--- src/rtl/vram_scheduler_if.sv ---
// Bus bundle for the video RAM scheduler: CPU request port and RAM port.
//
// Handshake: cpu_req is raised with cpu_we/cpu_addr/cpu_wdata and held
// unchanged until the single-cycle cpu_ack pulse; cpu_rdata is meaningful
// only in that ack cycle. A request still high in the cycle after cpu_ack
// is a new access. The RAM port is a plain single-port synchronous RAM:
// strobes and address apply in the current cycle, ram_rdata returns one
// cycle after ram_en.
interface vram_scheduler_if;
   logic        cpu_req;
   logic        cpu_we;
   logic [14:0] cpu_addr;
   logic [7:0]  cpu_wdata;
   logic        cpu_ack;
   logic [7:0]  cpu_rdata;
   logic        ram_en;
   logic        ram_we;
   logic [14:0] ram_addr;
   logic [7:0]  ram_wdata;
   logic [7:0]  ram_rdata;

   // Scheduler side
   modport slave (
      input  cpu_req, cpu_we, cpu_addr, cpu_wdata, ram_rdata,
      output cpu_ack, cpu_rdata, ram_en, ram_we, ram_addr, ram_wdata
   );

   // Environment side: the CPU and the RAM together
   modport master (
      output cpu_req, cpu_we, cpu_addr, cpu_wdata, ram_rdata,
      input  cpu_ack, cpu_rdata, ram_en, ram_we, ram_addr, ram_wdata
   );
endinterface

--- src/rtl/vram_scheduler.sv ---
// Video RAM scheduler: display byte fetches in fixed slots locked to the
// VGA counters, CPU accesses in the remaining cycles, and a 1-bpp pixel
// serialiser with sync signals delayed to stay aligned with the pixels.
module vram_scheduler #(
   parameter int H_START        = 80,
   parameter int BYTES_PER_LINE = 60,
   parameter int LINES          = 480,
   parameter int H_TOTAL        = 800,
   parameter int V_TOTAL        = 525
) (
   input  logic             clk,
   input  logic             rst_n,
   input  logic [9:0]       pixel_x,
   input  logic [9:0]       pixel_y,
   input  logic             video_active,
   input  logic             hsync_in,
   input  logic             vsync_in,
   vram_scheduler_if.slave  bus,
   output logic             pixel_on,
   output logic             hsync_out,
   output logic             vsync_out,
   output logic             active_out,
   output logic [0:0]       dbg_state_o
);

   localparam logic [0:0] ST_IDLE = 1'b0;
   localparam logic [0:0] ST_ACK  = 1'b1;

   // Fetch for group g runs 8 clocks ahead of that group's first pixel.
   localparam int FETCH_FIRST = H_START - 8;
   localparam int FETCH_LAST  = H_START - 8 + 8 * (BYTES_PER_LINE - 1);
   localparam int LOAD_LAST   = H_START + 8 * (BYTES_PER_LINE - 1);

   logic [0:0]  state_q, state_d;
   logic [14:0] line_base_q, line_base_d;
   logic        fetch_q;
   logic [7:0]  fetch_buf_q;
   logic [7:0]  sr_q;
   logic        pixel_on_q, hsync_q, vsync_q, active_q;

   logic        in_rows;
   logic [9:0]  fetch_off;
   logic [6:0]  fetch_group;
   logic        fetch_slot;
   logic [2:0]  load_phase;
   logic        load_cycle;
   logic        grant;
   logic [14:0] fetch_addr;

   assign in_rows     = pixel_y < 10'(LINES);
   assign fetch_off   = pixel_x - 10'(FETCH_FIRST);
   assign fetch_group = fetch_off[9:3];
   assign fetch_slot  = in_rows && (pixel_x >= 10'(FETCH_FIRST)) &&
                        (pixel_x <= 10'(FETCH_LAST)) && (fetch_off[2:0] == 3'd0);
   assign fetch_addr  = line_base_q + {8'd0, fetch_group};

   assign load_phase  = pixel_x[2:0] - H_START[2:0];
   assign load_cycle  = in_rows && (pixel_x >= 10'(H_START)) &&
                        (pixel_x <= 10'(LOAD_LAST)) && (load_phase == 3'd0);

   // The CPU only gets the RAM in idle, non-fetch cycles; the ack cycle never grants.
   assign grant = rst_n && (state_q == ST_IDLE) && bus.cpu_req && !fetch_slot;

   // RAM port mux: fetch wins, otherwise a granted CPU access; silent in reset.
   always_comb begin
      bus.ram_en    = 1'b0;
      bus.ram_we    = 1'b0;
      bus.ram_addr  = '0;
      bus.ram_wdata = '0;
      if (rst_n) begin
         if (fetch_slot) begin
            bus.ram_en   = 1'b1;
            bus.ram_addr = fetch_addr;
         end else if (grant) begin
            bus.ram_en    = 1'b1;
            bus.ram_we    = bus.cpu_we;
            bus.ram_addr  = bus.cpu_addr;
            bus.ram_wdata = bus.cpu_wdata;
         end
      end
   end

   // CPU handshake outputs: read data passes straight through from the RAM.
   always_comb begin
      bus.cpu_ack   = (state_q == ST_ACK);
      bus.cpu_rdata = (state_q == ST_ACK) ? bus.ram_rdata : 8'h00;
   end

   // Arbitration FSM next state: a grant always leads to exactly one ack cycle.
   always_comb begin
      state_d = ST_IDLE;
      if ((state_q == ST_IDLE) && grant) state_d = ST_ACK;
   end

   // Row base address: stepped by one row per line, rewound at frame end.
   always_comb begin
      line_base_d = line_base_q;
      if (pixel_x == 10'(H_TOTAL - 1)) begin
         if (pixel_y == 10'(V_TOTAL - 1))    line_base_d = '0;
         else if (pixel_y < 10'(LINES - 1))  line_base_d = line_base_q + 15'(BYTES_PER_LINE);
      end
   end

   // Control state: FSM, row base and the fetch-capture flag.
   always_ff @(posedge clk or negedge rst_n) begin
      if (!rst_n) begin
         state_q     <= ST_IDLE;
         line_base_q <= '0;
         fetch_q     <= 1'b0;
      end else begin
         state_q     <= state_d;
         line_base_q <= line_base_d;
         fetch_q     <= fetch_slot;
      end
   end

   // Capture the fetched byte in the cycle after its slot.
   always_ff @(posedge clk or negedge rst_n) begin
      if (!rst_n)       fetch_buf_q <= '0;
      else if (fetch_q) fetch_buf_q <= bus.ram_rdata;
   end

   // Pixel serialiser, MSB first, blanked outside the active window.
   always_ff @(posedge clk or negedge rst_n) begin
      if (!rst_n) begin
         sr_q       <= '0;
         pixel_on_q <= 1'b0;
      end else if (load_cycle) begin
         sr_q       <= {fetch_buf_q[6:0], 1'b0};
         pixel_on_q <= video_active & fetch_buf_q[7];
      end else begin
         sr_q       <= {sr_q[6:0], 1'b0};
         pixel_on_q <= video_active & sr_q[7];
      end
   end

   // Sync and active delayed one cycle to line up with pixel_on.
   always_ff @(posedge clk or negedge rst_n) begin
      if (!rst_n) begin
         hsync_q  <= 1'b0;
         vsync_q  <= 1'b0;
         active_q <= 1'b0;
      end else begin
         hsync_q  <= hsync_in;
         vsync_q  <= vsync_in;
         active_q <= video_active;
      end
   end

   assign pixel_on    = pixel_on_q;
   assign hsync_out   = hsync_q;
   assign vsync_out   = vsync_q;
   assign active_out  = active_q;
   assign dbg_state_o = state_q;

endmodule

--- src/flat_wrapper.sv ---
// flat-port wrapper written by rule: the top's interface ports become plain ports
module vram_scheduler_flat 
#(
   parameter int H_START        = 80,
   parameter int BYTES_PER_LINE = 60,
   parameter int LINES          = 480,
   parameter int H_TOTAL        = 800,
   parameter int V_TOTAL        = 525
)
  (clk, rst_n, pixel_x, pixel_y, video_active, hsync_in, vsync_in, pixel_on, hsync_out, vsync_out, active_out, dbg_state_o, bus_cpu_req, bus_cpu_we, bus_cpu_addr, bus_cpu_wdata, bus_ram_rdata, bus_cpu_ack, bus_cpu_rdata, bus_ram_en, bus_ram_we, bus_ram_addr, bus_ram_wdata);
  vram_scheduler_if bus_i ();
  input  logic clk;
  input  logic rst_n;
  input  logic [9:0] pixel_x;
  input  logic [9:0] pixel_y;
  input  logic video_active;
  input  logic hsync_in;
  input  logic vsync_in;
  output logic pixel_on;
  output logic hsync_out;
  output logic vsync_out;
  output logic active_out;
  output logic [0:0] dbg_state_o;
  input wire logic [$bits(bus_i.cpu_req)-1:0] bus_cpu_req;
  input wire logic [$bits(bus_i.cpu_we)-1:0] bus_cpu_we;
  input wire logic [$bits(bus_i.cpu_addr)-1:0] bus_cpu_addr;
  input wire logic [$bits(bus_i.cpu_wdata)-1:0] bus_cpu_wdata;
  input wire logic [$bits(bus_i.ram_rdata)-1:0] bus_ram_rdata;
  output wire logic [$bits(bus_i.cpu_ack)-1:0] bus_cpu_ack;
  output wire logic [$bits(bus_i.cpu_rdata)-1:0] bus_cpu_rdata;
  output wire logic [$bits(bus_i.ram_en)-1:0] bus_ram_en;
  output wire logic [$bits(bus_i.ram_we)-1:0] bus_ram_we;
  output wire logic [$bits(bus_i.ram_addr)-1:0] bus_ram_addr;
  output wire logic [$bits(bus_i.ram_wdata)-1:0] bus_ram_wdata;
  assign bus_i.cpu_req = bus_cpu_req;
  assign bus_i.cpu_we = bus_cpu_we;
  assign bus_i.cpu_addr = bus_cpu_addr;
  assign bus_i.cpu_wdata = bus_cpu_wdata;
  assign bus_i.ram_rdata = bus_ram_rdata;
  assign bus_cpu_ack = bus_i.cpu_ack;
  assign bus_cpu_rdata = bus_i.cpu_rdata;
  assign bus_ram_en = bus_i.ram_en;
  assign bus_ram_we = bus_i.ram_we;
  assign bus_ram_addr = bus_i.ram_addr;
  assign bus_ram_wdata = bus_i.ram_wdata;
  vram_scheduler #(.H_START(H_START), .BYTES_PER_LINE(BYTES_PER_LINE), .LINES(LINES), .H_TOTAL(H_TOTAL), .V_TOTAL(V_TOTAL)) u_core (.clk(clk), .rst_n(rst_n), .pixel_x(pixel_x), .pixel_y(pixel_y), .video_active(video_active), .hsync_in(hsync_in), .vsync_in(vsync_in), .bus(bus_i), .pixel_on(pixel_on), .hsync_out(hsync_out), .vsync_out(vsync_out), .active_out(active_out), .dbg_state_o(dbg_state_o));
endmodule
--- config.mk ---
export PLATFORM = ihp-sg13g2
export DESIGN_NAME = vram_scheduler_flat
export DESIGN_NICKNAME = d
export VERILOG_FILES = /design/src/rtl/vram_scheduler_if.sv /design/src/rtl/vram_scheduler.sv /design/src/flat_wrapper.sv
export SDC_FILE = /design/constraint.sdc
export NUM_CORES = 1
export LEC_CHECK = 0
export BUFFER_PORTS_ARGS = -buffer_cell sg13g2_buf_2
export CORE_ASPECT_RATIO = 1.4
export CORE_MARGIN = 20
export CORE_UTILIZATION = 52
export DETAILED_ROUTE_END_ITERATION = 10
export GPL_TIMING_DRIVEN = 1
export PLACE_DENSITY = 0.82
export SLEW_MARGIN = 20
export SYNTH_ARGS = -nofsm -noshare
export SYNTH_HDL_FRONTEND = slang
export SYNTH_SLANG_ARGS = --single-unit
export TNS_END_PERCENT = 100
--- constraint.sdc ---
create_clock -name clk -period 1.8 [get_ports clk]
set_input_delay 0.27 -clock clk [delete_from_list [all_inputs] [get_ports clk]]
set_output_delay 0.27 -clock clk [all_outputs]
set_load 0.02 [all_outputs]
--- ihp-sg13g2_excerpts/config.mk ---
# Some lines of ihp-sg13g2/config.mk
# A value set with ?= is a default, which the design's own settings replace.
export DONT_USE_CELLS += \
sg13g2_lgcp_1 \
sg13g2_sighold \
sg13g2_slgcp_1 \
sg13g2_dfrbp_2
export IO_PLACER_V ?= Metal2
export IO_PLACER_H ?= Metal3
export CORE_MARGIN ?= 17.5
export PLACE_DENSITY ?= 0.65
export MIN_ROUTING_LAYER    ?= Metal2
export MAX_ROUTING_LAYER    ?= Metal5
--- ihp-sg13g2_excerpts/tech.lef ---
# Some lines of ihp-sg13g2/lef/sg13g2_tech.lef
LAYER Metal1
  TYPE ROUTING ;
  DIRECTION HORIZONTAL ;
  PITCH 0.42 ;
  WIDTH 0.16 ;
END Metal1
LAYER Metal2
  TYPE ROUTING ;
  DIRECTION VERTICAL ;
  PITCH 0.48 ;
  WIDTH 0.20 ;
END Metal2
LAYER Metal3
  TYPE ROUTING ;
  DIRECTION HORIZONTAL ;
  PITCH 0.42 ;
  WIDTH 0.20 ;
END Metal3
LAYER Metal4
  TYPE ROUTING ;
  DIRECTION VERTICAL ;
  PITCH 0.48 ;
  WIDTH 0.20 ;
END Metal4
LAYER Metal5
  TYPE ROUTING ;
  DIRECTION HORIZONTAL ;
  PITCH 0.42 ;
  WIDTH 0.20 ;
END Metal5
# Some lines of ihp-sg13g2/lef/sg13g2_stdcell.lef
SITE CoreSite
  CLASS CORE ;
  SIZE 0.48 BY 3.78 ;
END CoreSite
--- ihp-sg13g2_excerpts/setRC.tcl ---
# Some lines of ihp-sg13g2/setRC.tcl
# Resistance in kohm and capacitance in pF, per um of wire. Final timing uses extracted values instead.
set_layer_rc -layer Metal2 -resistance 2.53519E-03 -capacitance 1.69121E-04
set_layer_rc -layer Metal3 -resistance 1.54329E-03 -capacitance 1.82832E-04
set_layer_rc -layer Metal4 -resistance 6.31424E-04 -capacitance 1.66454E-04
set_layer_rc -layer Metal5 -resistance 6.84051E-04 -capacitance 8.57431E-05
set_wire_rc -signal -resistance 2.07259E-03 -capacitance 1.73072E-04
set_wire_rc -clock -resistance 2.48603E-03 -capacitance 1.44812E-04
--- ihp-sg13g2_excerpts/cells.lib ---
/* Excerpt of the cell library that the flow read, with its values unchanged. Cells: for some kinds
   of gate, the type with the most total area after synthesis (run 1). It also covers part of the
   worst setup path after layout (run 1). Delay tables are given for some arcs of that path, cut to
   the rows and columns near its slews and loads. Of an arc's conditions, only those that set its
   delay on the path are kept. Further tables are examples, with their first few index points only.
   Everything else is left out. */
/* ihp-sg13g2/lib/sg13g2_stdcell_typ_1p20V_25C.lib */
library (sg13g2_stdcell_typ_1p20V_25C) {
  delay_model : table_lookup;
  capacitive_load_unit (1,pf);
  leakage_power_unit : "1pW";
  time_unit : "1ns";
  voltage_unit : "1V";
  nom_temperature : 25;
  nom_voltage : 1.2;
  operating_conditions (sg13g2_stdcell_typ_1p20V_25C) {
    process : 1;
    temperature : 25;
    voltage : 1.2;
  }
  lu_table_template (TIMING_DELAY_7x7ds1) {
    variable_1 : input_net_transition;
    variable_2 : total_output_net_capacitance;
  }
  power_lut_template (passive_POWER_7x1ds1) {
    variable_1 : input_transition_time;
  }
  cell (sg13g2_a21o_1) {
    area : 12.7008;
    pin (X) {
      direction : "output";
      function : "((A1*A2)+B1)";
      max_capacitance : 0.3;
      timing () {
        related_pin : "A2";
        timing_sense : positive_unate;
        timing_type : combinational;
        when : "!B1";
        cell_rise (TIMING_DELAY_7x7ds1) {
          index_1 ("0.0966, 0.174");
          index_2 ("0.001, 0.0234");
          values ( \
            "0.117911, 0.188922", \
            "0.142171, 0.214277" \
          );
        }
      }
    }
    pin (A1) {
      direction : "input";
      capacitance : 0.00271758;
      rise_capacitance : 0.00270998;
      fall_capacitance : 0.00272519;
    }
    pin (A2) {
      direction : "input";
      capacitance : 0.00280734;
      rise_capacitance : 0.00285139;
      fall_capacitance : 0.00276328;
    }
    pin (B1) {
      direction : "input";
      capacitance : 0.00263163;
      rise_capacitance : 0.00269596;
      fall_capacitance : 0.00256731;
    }
  }
  cell (sg13g2_and2_1) {
    area : 9.072;
    cell_leakage_power : 137.61;
    pin (X) {
      direction : "output";
      function : "(A*B)";
      max_capacitance : 0.3;
    }
    pin (A) {
      direction : "input";
      capacitance : 0.00254256;
      rise_capacitance : 0.00254437;
      fall_capacitance : 0.00254074;
    }
    pin (B) {
      direction : "input";
      capacitance : 0.00253612;
      rise_capacitance : 0.0025895;
      fall_capacitance : 0.00248274;
    }
  }
  cell (sg13g2_buf_8) {
    area : 23.5872;
    pin (X) {
      direction : "output";
      function : "A";
      max_capacitance : 2.4;
      timing () {
        related_pin : "A";
        timing_sense : positive_unate;
        timing_type : combinational;
        cell_rise (TIMING_DELAY_7x7ds1) {
          index_1 ("0.0186, 0.0966, 0.174");
          index_2 ("0.001, 0.1872");
          values ( \
            "0.0558704, 0.128711", \
            "0.0936785, 0.167695", \
            "0.118276, 0.194256" \
          );
        }
      }
    }
    pin (A) {
      direction : "input";
      capacitance : 0.00856578;
      rise_capacitance : 0.00870885;
      fall_capacitance : 0.00842272;
    }
  }
  cell (sg13g2_dfrbpq_1) {
    area : 48.9888;
    cell_leakage_power : 510.516;
    pin (Q) {
      direction : "output";
      function : "IQ";
      max_capacitance : 0.3;
    }
    pin (CLK) {
      direction : "input";
      capacitance : 0.00276968;
      rise_capacitance : 0.00296935;
      fall_capacitance : 0.00253673;
      internal_power () {
        rise_power (passive_POWER_7x1ds1) {
          index_1 ("0.0186, 0.0966, 0.174");
          values ( \
            "0.0110468, 0.0106605, 0.0106869" \
          );
        }
      }
    }
    pin (D) {
      direction : "input";
      capacitance : 0.00141962;
      rise_capacitance : 0.00140953;
      fall_capacitance : 0.00142972;
    }
    pin (RESET_B) {
      direction : "input";
      capacitance : 0.00508666;
      rise_capacitance : 0.00509659;
      fall_capacitance : 0.00507838;
    }
    ff (IQ,IQN) {
      clear : "RESET_B'";
      clocked_on : "CLK";
      next_state : "D";
    }
  }
  cell (sg13g2_dfrbpq_2) {
    area : 50.8032;
    pin (Q) {
      direction : "output";
      function : "IQ";
      max_capacitance : 0.6;
      timing () {
        related_pin : "CLK";
        timing_sense : non_unate;
        timing_type : rising_edge;
        cell_fall (TIMING_DELAY_7x7ds1) {
          index_1 ("0.0186, 0.0966");
          index_2 ("0.001, 0.0468");
          values ( \
            "0.166796, 0.229169", \
            "0.204373, 0.266674" \
          );
        }
      }
    }
    pin (CLK) {
      direction : "input";
      capacitance : 0.00277906;
      rise_capacitance : 0.00297907;
      fall_capacitance : 0.00254571;
    }
    pin (D) {
      direction : "input";
      capacitance : 0.00142328;
      rise_capacitance : 0.00141333;
      fall_capacitance : 0.00143324;
    }
    pin (RESET_B) {
      direction : "input";
      capacitance : 0.00513072;
      rise_capacitance : 0.00514108;
      fall_capacitance : 0.00512209;
    }
    ff (IQ,IQN) {
      clear : "RESET_B'";
      clocked_on : "CLK";
      next_state : "D";
    }
  }
  cell (sg13g2_mux2_1) {
    area : 18.144;
    cell_leakage_power : 246.339;
    pin (X) {
      direction : "output";
      function : "(!S*A0)+(S*A1)";
      max_capacitance : 0.3;
    }
    pin (A0) {
      direction : "input";
      capacitance : 0.00278055;
      rise_capacitance : 0.00282301;
      fall_capacitance : 0.00273808;
    }
    pin (A1) {
      direction : "input";
      capacitance : 0.00288461;
      rise_capacitance : 0.0029269;
      fall_capacitance : 0.00284232;
    }
    pin (S) {
      direction : "input";
      capacitance : 0.00505031;
      rise_capacitance : 0.00509659;
      fall_capacitance : 0.00500403;
    }
  }
  cell (sg13g2_o21ai_1) {
    area : 9.072;
    pin (Y) {
      direction : "output";
      function : "!((A1+A2)*B1)";
      max_capacitance : 0.3;
      timing () {
        related_pin : "A2";
        timing_sense : negative_unate;
        timing_type : combinational;
        cell_rise (TIMING_DELAY_7x7ds1) {
          index_1 ("0.0186, 0.0966");
          index_2 ("0.001, 0.0234, 0.039");
          values ( \
            "0.0584838, 0.216364, 0.323736", \
            "0.0878974, 0.251992, 0.359716" \
          );
        }
      }
    }
    pin (A1) {
      direction : "input";
      capacitance : 0.00337155;
      rise_capacitance : 0.00346418;
      fall_capacitance : 0.00327892;
    }
    pin (A2) {
      direction : "input";
      capacitance : 0.0033406;
      rise_capacitance : 0.00352754;
      fall_capacitance : 0.00315366;
    }
    pin (B1) {
      direction : "input";
      capacitance : 0.00320963;
      rise_capacitance : 0.00329962;
      fall_capacitance : 0.00311964;
    }
  }
  cell (sg13g2_xnor2_1) {
    area : 14.5152;
    cell_leakage_power : 194.767;
    pin (Y) {
      direction : "output";
      function : "!(A^B)";
      max_capacitance : 0.3;
    }
    pin (A) {
      direction : "input";
      capacitance : 0.00562179;
      rise_capacitance : 0.00565498;
      fall_capacitance : 0.0055886;
    }
    pin (B) {
      direction : "input";
      capacitance : 0.00508831;
      rise_capacitance : 0.00510961;
      fall_capacitance : 0.00506701;
    }
  }
  cell (sg13g2_xor2_1) {
    area : 14.5152;
    pin (X) {
      direction : "output";
      function : "(A^B)";
      max_capacitance : 0.3;
      timing () {
        related_pin : "A";
        timing_sense : positive_unate;
        timing_type : combinational;
        when : "!B";
        cell_rise (TIMING_DELAY_7x7ds1) {
          index_1 ("0.0186, 0.0966, 0.174, 0.3294");
          index_2 ("0.001, 0.0234");
          values ( \
            "0.0718354, 0.20564", \
            "0.108702, 0.241829", \
            "0.133612, 0.266107", \
            "0.170334, 0.302101" \
          );
        }
      }
    }
    pin (A) {
      direction : "input";
      capacitance : 0.00574527;
      rise_capacitance : 0.00581365;
      fall_capacitance : 0.00567688;
    }
    pin (B) {
      direction : "input";
      capacitance : 0.00513561;
      rise_capacitance : 0.00521677;
      fall_capacitance : 0.00505445;
    }
  }
}
Use of the excerpt's cells after synthesis (run 1)
Cells by type
  dfrbpq_1: number 34, area 1665.6 um2
  xnor2_1: number 20, area 290.3 um2
  mux2_1: number 15, area 272.2 um2
  and2_1: number 25, area 226.8 um2
  o21ai_1: number 20, area 181.4 um2
  a21o_1: number 6, area 76.2 um2
  xor2_1: number 5, area 72.6 um2
  buf_8: number 2, area 47.2 um2
  types not in the excerpt (25): number 186, area 1690.9 um2
  total: number 313, area 4523.1 um2

Worst setup path after layout (run 1), arc by arc
Extracted parasitics: loads include the wires, and delays are computed at the effective capacitance, not at the whole load.
Launch
  path kind: register to output
  launch clock arrival: 0.2178 ns
Arc by arc
  dfrbpq_2: arc CLK->Q, edge in and out rise->fall, wire delay to the input 0.0000 ns, slew at the input 0.0395 ns, fanout 6, load capacitance 0.0246 pF, arc delay 0.2087 ns, arrival at the output 0.4266 ns
  o21ai_1: arc A2->Y, edge in and out fall->rise, wire delay to the input 0.0004 ns, slew at the input 0.0502 ns, fanout 1, load capacitance 0.0077 pF, arc delay 0.1183 ns, arrival at the output 0.5453 ns
  a21o_1: arc A2->X, edge in and out rise->rise, wire delay to the input 0.0001 ns, slew at the input 0.1108 ns, fanout 2, load capacitance 0.0098 pF, arc delay 0.1502 ns, arrival at the output 0.6956 ns
  buf_1: arc A->X, edge in and out rise->rise, wire delay to the input 0.0002 ns, slew at the input 0.0536 ns, fanout 1, load capacitance 0.0042 pF, arc delay 0.0739 ns, arrival at the output 0.7697 ns
  and3_2: arc A->X, edge in and out rise->rise, wire delay to the input 0.0000 ns, slew at the input 0.0278 ns, fanout 3, load capacitance 0.0244 pF, arc delay 0.1612 ns, arrival at the output 0.9309 ns
  buf_8: arc A->X, edge in and out rise->rise, wire delay to the input 0.0003 ns, slew at the input 0.0741 ns, fanout 6, load capacitance 0.0336 pF, arc delay 0.0955 ns, arrival at the output 1.0267 ns
  o21ai_1: arc A2->Y, edge in and out rise->fall, wire delay to the input 0.0003 ns, slew at the input 0.0315 ns, fanout 1, load capacitance 0.0047 pF, arc delay 0.0590 ns, arrival at the output 1.0860 ns
  a221oi_1: arc B2->Y, edge in and out fall->rise, wire delay to the input 0.0000 ns, slew at the input 0.0530 ns, fanout 1, load capacitance 0.0068 pF, arc delay 0.1717 ns, arrival at the output 1.2577 ns
  xor2_1: arc A->X, edge in and out rise->rise, wire delay to the input 0.0001 ns, slew at the input 0.1504 ns, fanout 1, load capacitance 0.0066 pF, arc delay 0.1591 ns, arrival at the output 1.4169 ns
  o21ai_1: arc A2->Y, edge in and out rise->fall, wire delay to the input 0.0001 ns, slew at the input 0.0890 ns, fanout 1, load capacitance 0.0033 pF, arc delay 0.0710 ns, arrival at the output 1.4880 ns
  buf_2: arc A->X, edge in and out fall->fall, wire delay to the input 0.0000 ns, slew at the input 0.0551 ns, fanout 1, load capacitance 0.0233 pF, arc delay 0.1080 ns, arrival at the output 1.5961 ns
At the end point
  arrival: 1.5964 ns
  data required time: 1.5300 ns
  path slack: -0.0664 ns

==> results of run 1 <==
## final timing paths
| check | from | depth (start not counted) | slack [ps] | endpoint |
|---|---|---|---|---|
| min in group asynchronous | rst_n | 1 | 290 | u_core.fetch_buf_q[3] |
| worst max-delay path | u_core.line_base_q[3] | 10 | -70 | bus_ram_addr[5] |
| max in group asynchronous | rst_n | 5 | 570 | u_core.line_base_q[9] |
| worst max register to register | u_core.line_base_q[3] | 9 | 520 | u_core.line_base_q[10] |
| worst min-delay path | vsync_in | 1 | 140 | u_core.vsync_out |
| worst min register to register | u_core.fetch_buf_q[0] | 1 | 280 | u_core.sr_q[1] |
## power groups by stage
| stage | Combinational, mW | Sequential, mW | Clock (mW) |
|---|---|---|---|
| 6_report | 0.251 | 1.12 | 0.367 |
| 5_1_grt | 0.269 | 1.12 | 0.405 |
| 4_1_cts | 0.247 | 1.12 | 0.375 |
| 3_5_place_dp | 0.245 | 1.13 | 0 |
| 3_3_place_gp | 0.239 | 1.13 | 0 |
| 2_1_floorplan | 0.132 | 1.12 | 0 |
## per-stage QoR
stage               TNS (ps)  setup slack [ps]  std cells   util  power, mW
floorplan                  0              95.7        313      -       1.25
global placement           0             0.749        428  0.666       1.36
detailed placement      -134             -38.7        428  0.666       1.37
CTS                        0              1.19        445  0.691       1.74
global route           -1550              -177        451  0.700       1.79
finish                  -382             -66.4        451  0.700       1.73
## cell families after synthesis
group	count (synthesis)
compound gates	52
xor+xnor	25
buf+inv	37
flops	34
mux	15
simple gates	150
## final cells by class
cell class / count / share of cell area
repair buffers: 146 / 0.230
clock buffers: 9 / 0.0225
inverters: 14 / 0.0131
multi-input cells: 242 / 0.440
flip-flops and latches: 34 / 0.288
clock inverters: 6 / 0.00563
## registers in the layout (all words and copies together), names as in the netlist
| name | cells |
|---|---|
| u_core.sr_q | 7 |
| u_core.vsync_out | 1 |
| u_core.bus.cpu_ack | 1 |
| u_core.hsync_out | 1 |
| u_core.active_out | 1 |
| u_core.fetch_q | 1 |
| u_core.fetch_buf_q | 8 |
| u_core.pixel_on | 1 |
| u_core.line_base_q | 13 |
## what timing repair did
item	in CTS	in global routing
gates resized for setup	6	8
setup endpoints to repair	10	23
hold buffers	0	0
setup buffers	2	6
pin swaps	4	11
## cells in the final DEF, fill, tap and decap left out, types with 2 or more instances in the layout
cell	instances
buf_4	10
a21oi_1	13
buf_1	38
dfrbpq_2	3
and3_1	3
nand4_1	8
nand2_1	26
nand2b_1	4
buf_8	5
o21ai_1	20
nor3_1	11
mux2_1	15
a22oi_1	4
dfrbpq_1	31
or4_1	3
inv_1	20
a21oi_2	4
or2_1	2
nor4_1	3
nor2_1	29
a221oi_1	5
nand3b_1	6
and2_1	24
xnor2_1	20
or3_1	2
nor2b_1	2
buf_2	102
nand3_1	20
xor2_1	5
a21o_1	6
## worst max-delay path: stages (launching register included)
cell	delay [ps]
dfrbpq_2	210
o21ai_1	120
a21o_1	150
buf_1	70
and3_2	160
buf_8	100
o21ai_1	60
a221oi_1	170
xor2_1	160
o21ai_1	70
buf_2	110
## layer usage
metal	wire length, um	track usage	up-vias
Metal5	12	0	-
Metal3	3590	0.0938	56
Metal4	258	0	2
Metal1	-	-	1371
Metal2	6960	0.250	1169
==> impl_metrics.env, run 1 <==
export IMPL_drv_fanout=0
export IMPL_gp_congestion=0.526
export IMPL_drc=0
export IMPL_fp_dieH_um=150
export IMPL_synth_seq_cells=34
export IMPL_die_area_um2=17900
export IMPL_power_density_nw_per_um2=299
export IMPL_tightest_slew_ps=341
export IMPL_switching_share=0.184
export IMPL_synthFlopType="dfrbpq_1"
export IMPL_syn_nets=371
export IMPL_ys_seq_area_frac=0.368
export IMPL_p_clk_frac=0.212
export IMPL_drive_gt1_frac=0.290
export IMPL_whs_ps=139
export IMPL_min_path_type="in2reg"
export IMPL_root_buffer="buf_4"
export IMPL_dr_pass1_iters=4
export IMPL_ir_worst_vdd_mv=1.43
export IMPL_antenna_found_initial=0
export IMPL_crit_arrival_ps=1600
export IMPL_multi_input_area_um2=2550
export IMPL_synth_compound_area_frac=0.119
export IMPL_synthXorXnorAreaFrac=0.0802
export IMPL_avgSynthCellArea_um2=14.5
export IMPL_clkTransAtPathRegs_ps=40
export IMPL_failed_checks="negative setup slack"
export IMPL_yosys_area_share_simple=0.301
export IMPL_antenna_cells=0
export IMPL_ios=97
export IMPL_die_x_um=119
export IMPL_yosys_area_top_type_share=0.368
export IMPL_netSwitchingPower_uw=319
export IMPL_crit_fanout=6
export IMPL_maxSlewHeadroom=0.864
export IMPL_insertion_delay_ps=220
export IMPL_min_period_over_period=1.04
export IMPL_drt_antenna_violating_nets=0
export IMPL_cts_sinks=34
export IMPL_max_freq_ghz=0.536
export IMPL_start_util=0.546
export IMPL_register_area_um2=1670
export IMPL_synth_area_um2=4520
export IMPL_intPower_mw=1.42
export IMPL_nNetsFinal=505
export IMPL_status="finished, violations left"
export IMPL_start_kind="register"
export IMPL_hold_violations=0
export IMPL_cts_path_max_buffers=2
export IMPL_maxSlewViolCount=0
export IMPL_endpoint_kind="output port"
export IMPL_design_core_area_um2=8280
export IMPL_setup_slack_ps=-66.4
export IMPL_syn_inst=313
export IMPL_maxCapViolCount=0
export IMPL_num_vias=2598
export IMPL_power_leakage_nw=190
export IMPL_cts_made_buffers=9
export IMPL_muxShareOfSynthArea=0.0602
export IMPL_yosysWarnings=1
export IMPL_drt_initial_drc_count=204
export IMPL_final_cell_area_um2=5800
export IMPL_drt_total_wl_mm=10.8
export IMPL_synth_common_cells="dfrbpq_1 (34), nor2_1 (29), nand2_1 (26), and2_1 (25)"
export IMPL_grt_max_degree=9
export IMPL_synth_area_leader_cell="dfrbpq_1"
export IMPL_skew_ps=2.75
export IMPL_h_tree_depth=3
export IMPL_ys_top_cells_by_area="dfrbpq_1 (37%), xnor2_1 (6.4%), mux2_1 (6.0%)"
export IMPL_hpwlAfterDp_mm=8.90
export IMPL_io_buffer_count=96
export IMPL_synth_cell_types=33
export IMPL_seqPwrFrac=0.644
export IMPL_grt_pass1_wl_mm=15.8
export IMPL_grt_ovfl_total=0
export IMPL_layout_min_cycle_time_ps=1870
export IMPL_grt_setup_unrepaired="true"
export IMPL_grt_pass1_vias=2435
export IMPL_crit_type="reg2out"
export IMPL_synth_most_common_cell="dfrbpq_1"
export IMPL_taps=0
export IMPL_fill_cells=428
export IMPL_required_ps=1530
export IMPL_track_usage=0.0803
export IMPL_wl_per_cell_um=24.0
export IMPL_rows=28
export IMPL_synth_comb_area_leader="simple AND/OR/NAND/NOR gates"
export IMPL_combPwrFrac=0.144
export IMPL_areaGrowthSynthToFinish_pct=28.2
export IMPL_viasPerCell=5.76
export IMPL_cts_tree="built"
export IMPL_setup_viol=10
export IMPL_place_area_um2=5520
Power figures use the tool's default switching activity.
==> run 2, diff against run 1 <==
--- a/config.mk
+++ b/config.mk
@@ -8,10 +8,10 @@
 export BUFFER_PORTS_ARGS = -buffer_cell sg13g2_buf_2
 export CORE_ASPECT_RATIO = 1.4
 export CORE_MARGIN = 20
-export CORE_UTILIZATION = 52
+export CORE_UTILIZATION = 45
 export DETAILED_ROUTE_END_ITERATION = 10
 export GPL_TIMING_DRIVEN = 1
-export PLACE_DENSITY = 0.82
+export PLACE_DENSITY = 0.72
 export SLEW_MARGIN = 20
 export SYNTH_ARGS = -nofsm -noshare
 export SYNTH_HDL_FRONTEND = slang
==> run 2 against run 1 <==
The run still ends with negative setup slack unresolved; global-route usage fell by 0.62 points; total power rose by 0.54%; setup slack gained 13 ps; fmax is 0.69% higher; combinational power barely moved; highest routed layer is now Metal4.
==> impl_metrics.env, run 2 (synthesis gave the netlist of run 1 again) <==
export IMPL_power_leakage_nw=257
export IMPL_gp_congestion=0.551
export IMPL_intPower_mw=1.42
export IMPL_grt_pass1_vias=2567
export IMPL_antenna_cells=0
export IMPL_maxSlewViolCount=0
export IMPL_min_period_over_period=1.03
export IMPL_grt_setup_unrepaired="true"
export IMPL_p_clk_frac=0.216
export IMPL_areaGrowthSynthToFinish_pct=31.3
export IMPL_finalNonFillerCells=469
export IMPL_root_buffer="buf_4"
export IMPL_required_ps=1530
export IMPL_largest_reg_flops=13
export IMPL_h_tree_depth=3
export IMPL_dr_pass1_iters=5
export IMPL_num_vias=2624
export IMPL_endpoint_kind="output port"
export IMPL_regMostFlops="u_core.line_base_q"
export IMPL_nNetsFinal=523
export IMPL_final_cell_mix="buf_2 (105), buf_1 (54), dfrbpq_1 (31), nor2_1 (29), nand2_1 (25)"
export IMPL_cts_sinks=34
export IMPL_grt_ovfl_total=0
export IMPL_grt_pass1_wl_mm=16.6
export IMPL_grt_max_degree=9
export IMPL_drive_gt1_frac=0.290
export IMPL_drt_total_wl_mm=10.9
export IMPL_metal4_length_um=410
export IMPL_cts_path_max_buffers=2
export IMPL_cts_made_buffers=9
export IMPL_start_util=0.472
export IMPL_seqPwrFrac=0.640
export IMPL_tightest_slew_ps=276
export IMPL_dp_cells=441
export IMPL_drc=0
export IMPL_min_path_type="in2reg"
export IMPL_setup_slack_ps=-53.7
export IMPL_crit_type="reg2out"
export IMPL_max_freq_ghz=0.539
export IMPL_track_usage=0.0741
export IMPL_taps=0
export IMPL_crit_fanout=5
export IMPL_status="finished, violations left"
export IMPL_cts_tree="built"
export IMPL_cp_top_family="compound AO/OA/AOI/OAI gates"
export IMPL_setup_viol=8
export IMPL_power_density_nw_per_um2=293
export IMPL_top_regs="u_core.line_base_q (13), u_core.fetch_buf_q (8), u_core.sr_q (7)"
export IMPL_wl_metal2_mm=6.37
export IMPL_insertion_delay_ps=220
export IMPL_wl_per_cell_um=23.2
export IMPL_fill_cells=547
export IMPL_final_common_cell="buf_2"
export IMPL_crit_chain="o21ai_1 -> a21o_1 -> nand3_1 -> a221oi_1 -> buf_2 -> buf_2 -> buf_8 -> a21oi_2 -> xnor2_1 -> o21ai_1 -> buf_2"
export IMPL_drt_antenna_violating_nets=0
export IMPL_maxCapViolCount=0
export IMPL_rows=30
export IMPL_tns_ps=-246
export IMPL_failed_checks="negative setup slack"
export IMPL_critPathSlowestCell="dfrbpq_2"
export IMPL_viasPerCell=5.59
export IMPL_ctsHoldBuffers=0
export IMPL_die_area_um2=19800
export IMPL_slowest_delay_ps=210
export IMPL_hpwlAfterDp_mm=8.87
export IMPL_layout_min_cycle_time_ps=1850
export IMPL_design_core_area_um2=9580
export IMPL_power_total_mw=1.74
export IMPL_switching_share=0.187
export IMPL_drv_fanout=0
export IMPL_maxSlewHeadroom=0.890
export IMPL_cpMostUsedCell="buf_2"
export IMPL_netSwitchingPower_uw=327
export IMPL_hold_violations=0
export IMPL_pre_cts_ws_ps=-67.1
export IMPL_metal3_length_mm=4.10
export IMPL_ir_worst_vdd_mv=4.39
export IMPL_ios=97
export IMPL_crit_arrival_ps=1580
export IMPL_cp_num_buf_inv=4
export IMPL_skew_ps=3.91
export IMPL_start_kind="register"
export IMPL_die_x_um=125
export IMPL_antenna_found_initial=0
export IMPL_clkTransAtPathRegs_ps=40
export IMPL_combPwrFrac=0.145
export IMPL_io_buffer_count=96
export IMPL_drt_initial_drc_count=167
export IMPL_fp_dieH_um=159
[run 2: timing repair]
| item | CTS | global route |
|---|---|---|
| hold endpoints to repair | 0 | 0 |
| setup buffers | 8 | 6 |
| endpoints found under the setup margin | 10 | 15 |
| resized for setup | 8 | 10 |
| pin swaps | 10 | 10 |
[run 2: per-stage QoR]
| stage | instance area, um2 | hold slack (ps) | util |
|---|---|---|---|
| finish | 5940 | 135 | 0.620 |
| global route | 5940 | 111 | 0.620 |
| CTS | 5850 | 127 | 0.611 |
| detailed placement | 5600 | 260 | 0.585 |
| global placement | 5600 | 265 | 0.585 |
| floorplan | 4520 | 254 | - |
[run 2: final cells by class]
cell class                 count  area, um2  share of cell area
clock inverter                 6       32.7             0.00550
timing repair buffer         164       1460               0.246
multi-input combinational    242       2570               0.432
sequential                    34       1670               0.281
clock buffer                   9        131              0.0220
inverter                      14       76.2              0.0128
[run 2: final timing paths]
| kind | slack (ps) | end | depth (start not counted) | startpoint |
|---|---|---|---|---|
| max | -50 | bus_ram_addr[8] | 11 | u_core.line_base_q[3] |
| min | 140 | u_core.vsync_out | 1 | vsync_in |
| max reg2reg | 600 | u_core.line_base_q[10] | 8 | u_core.line_base_q[3] |
| min reg2reg | 270 | u_core.sr_q[1] | 1 | u_core.fetch_buf_q[0] |
| max in group asynchronous | 890 | u_core.line_base_q[10] | 4 | rst_n |
| min in group asynchronous | 480 | u_core.line_base_q[2] | 2 | rst_n |
[run 2: layer usage]
| metal | global-route usage | share of wire | vias up |
|---|---|---|---|
| Metal5 | 0 | 0 | - |
| Metal2 | 0.211 | 0.59 | 1144 |
| Metal3 | 0.0993 | 0.38 | 74 |
| Metal4 | 0 | 0.038 | 0 |
| Metal1 | - | - | 1406 |
[run 2: worst reg2reg max path: cells and delay by family (launching register included)]
| family | cells | stage delay, ps |
|---|---|---|
| flip-flops | 1 | 210 |
| buffers and inverters | 2 | 170 |
| AO/OA/AOI/OAI | 2 | 200 |
| AND/OR/NAND/NOR | 4 | 500 |
[run 2: power groups by stage]
stage	clock [mW]	sequential, mW	combinational (mW)
global route	0.416	1.12	0.275
floorplan	0	1.12	0.132
detailed placement	0	1.13	0.246
CTS	0.386	1.12	0.250
global placement	0	1.12	0.241
finish	0.376	1.12	0.252
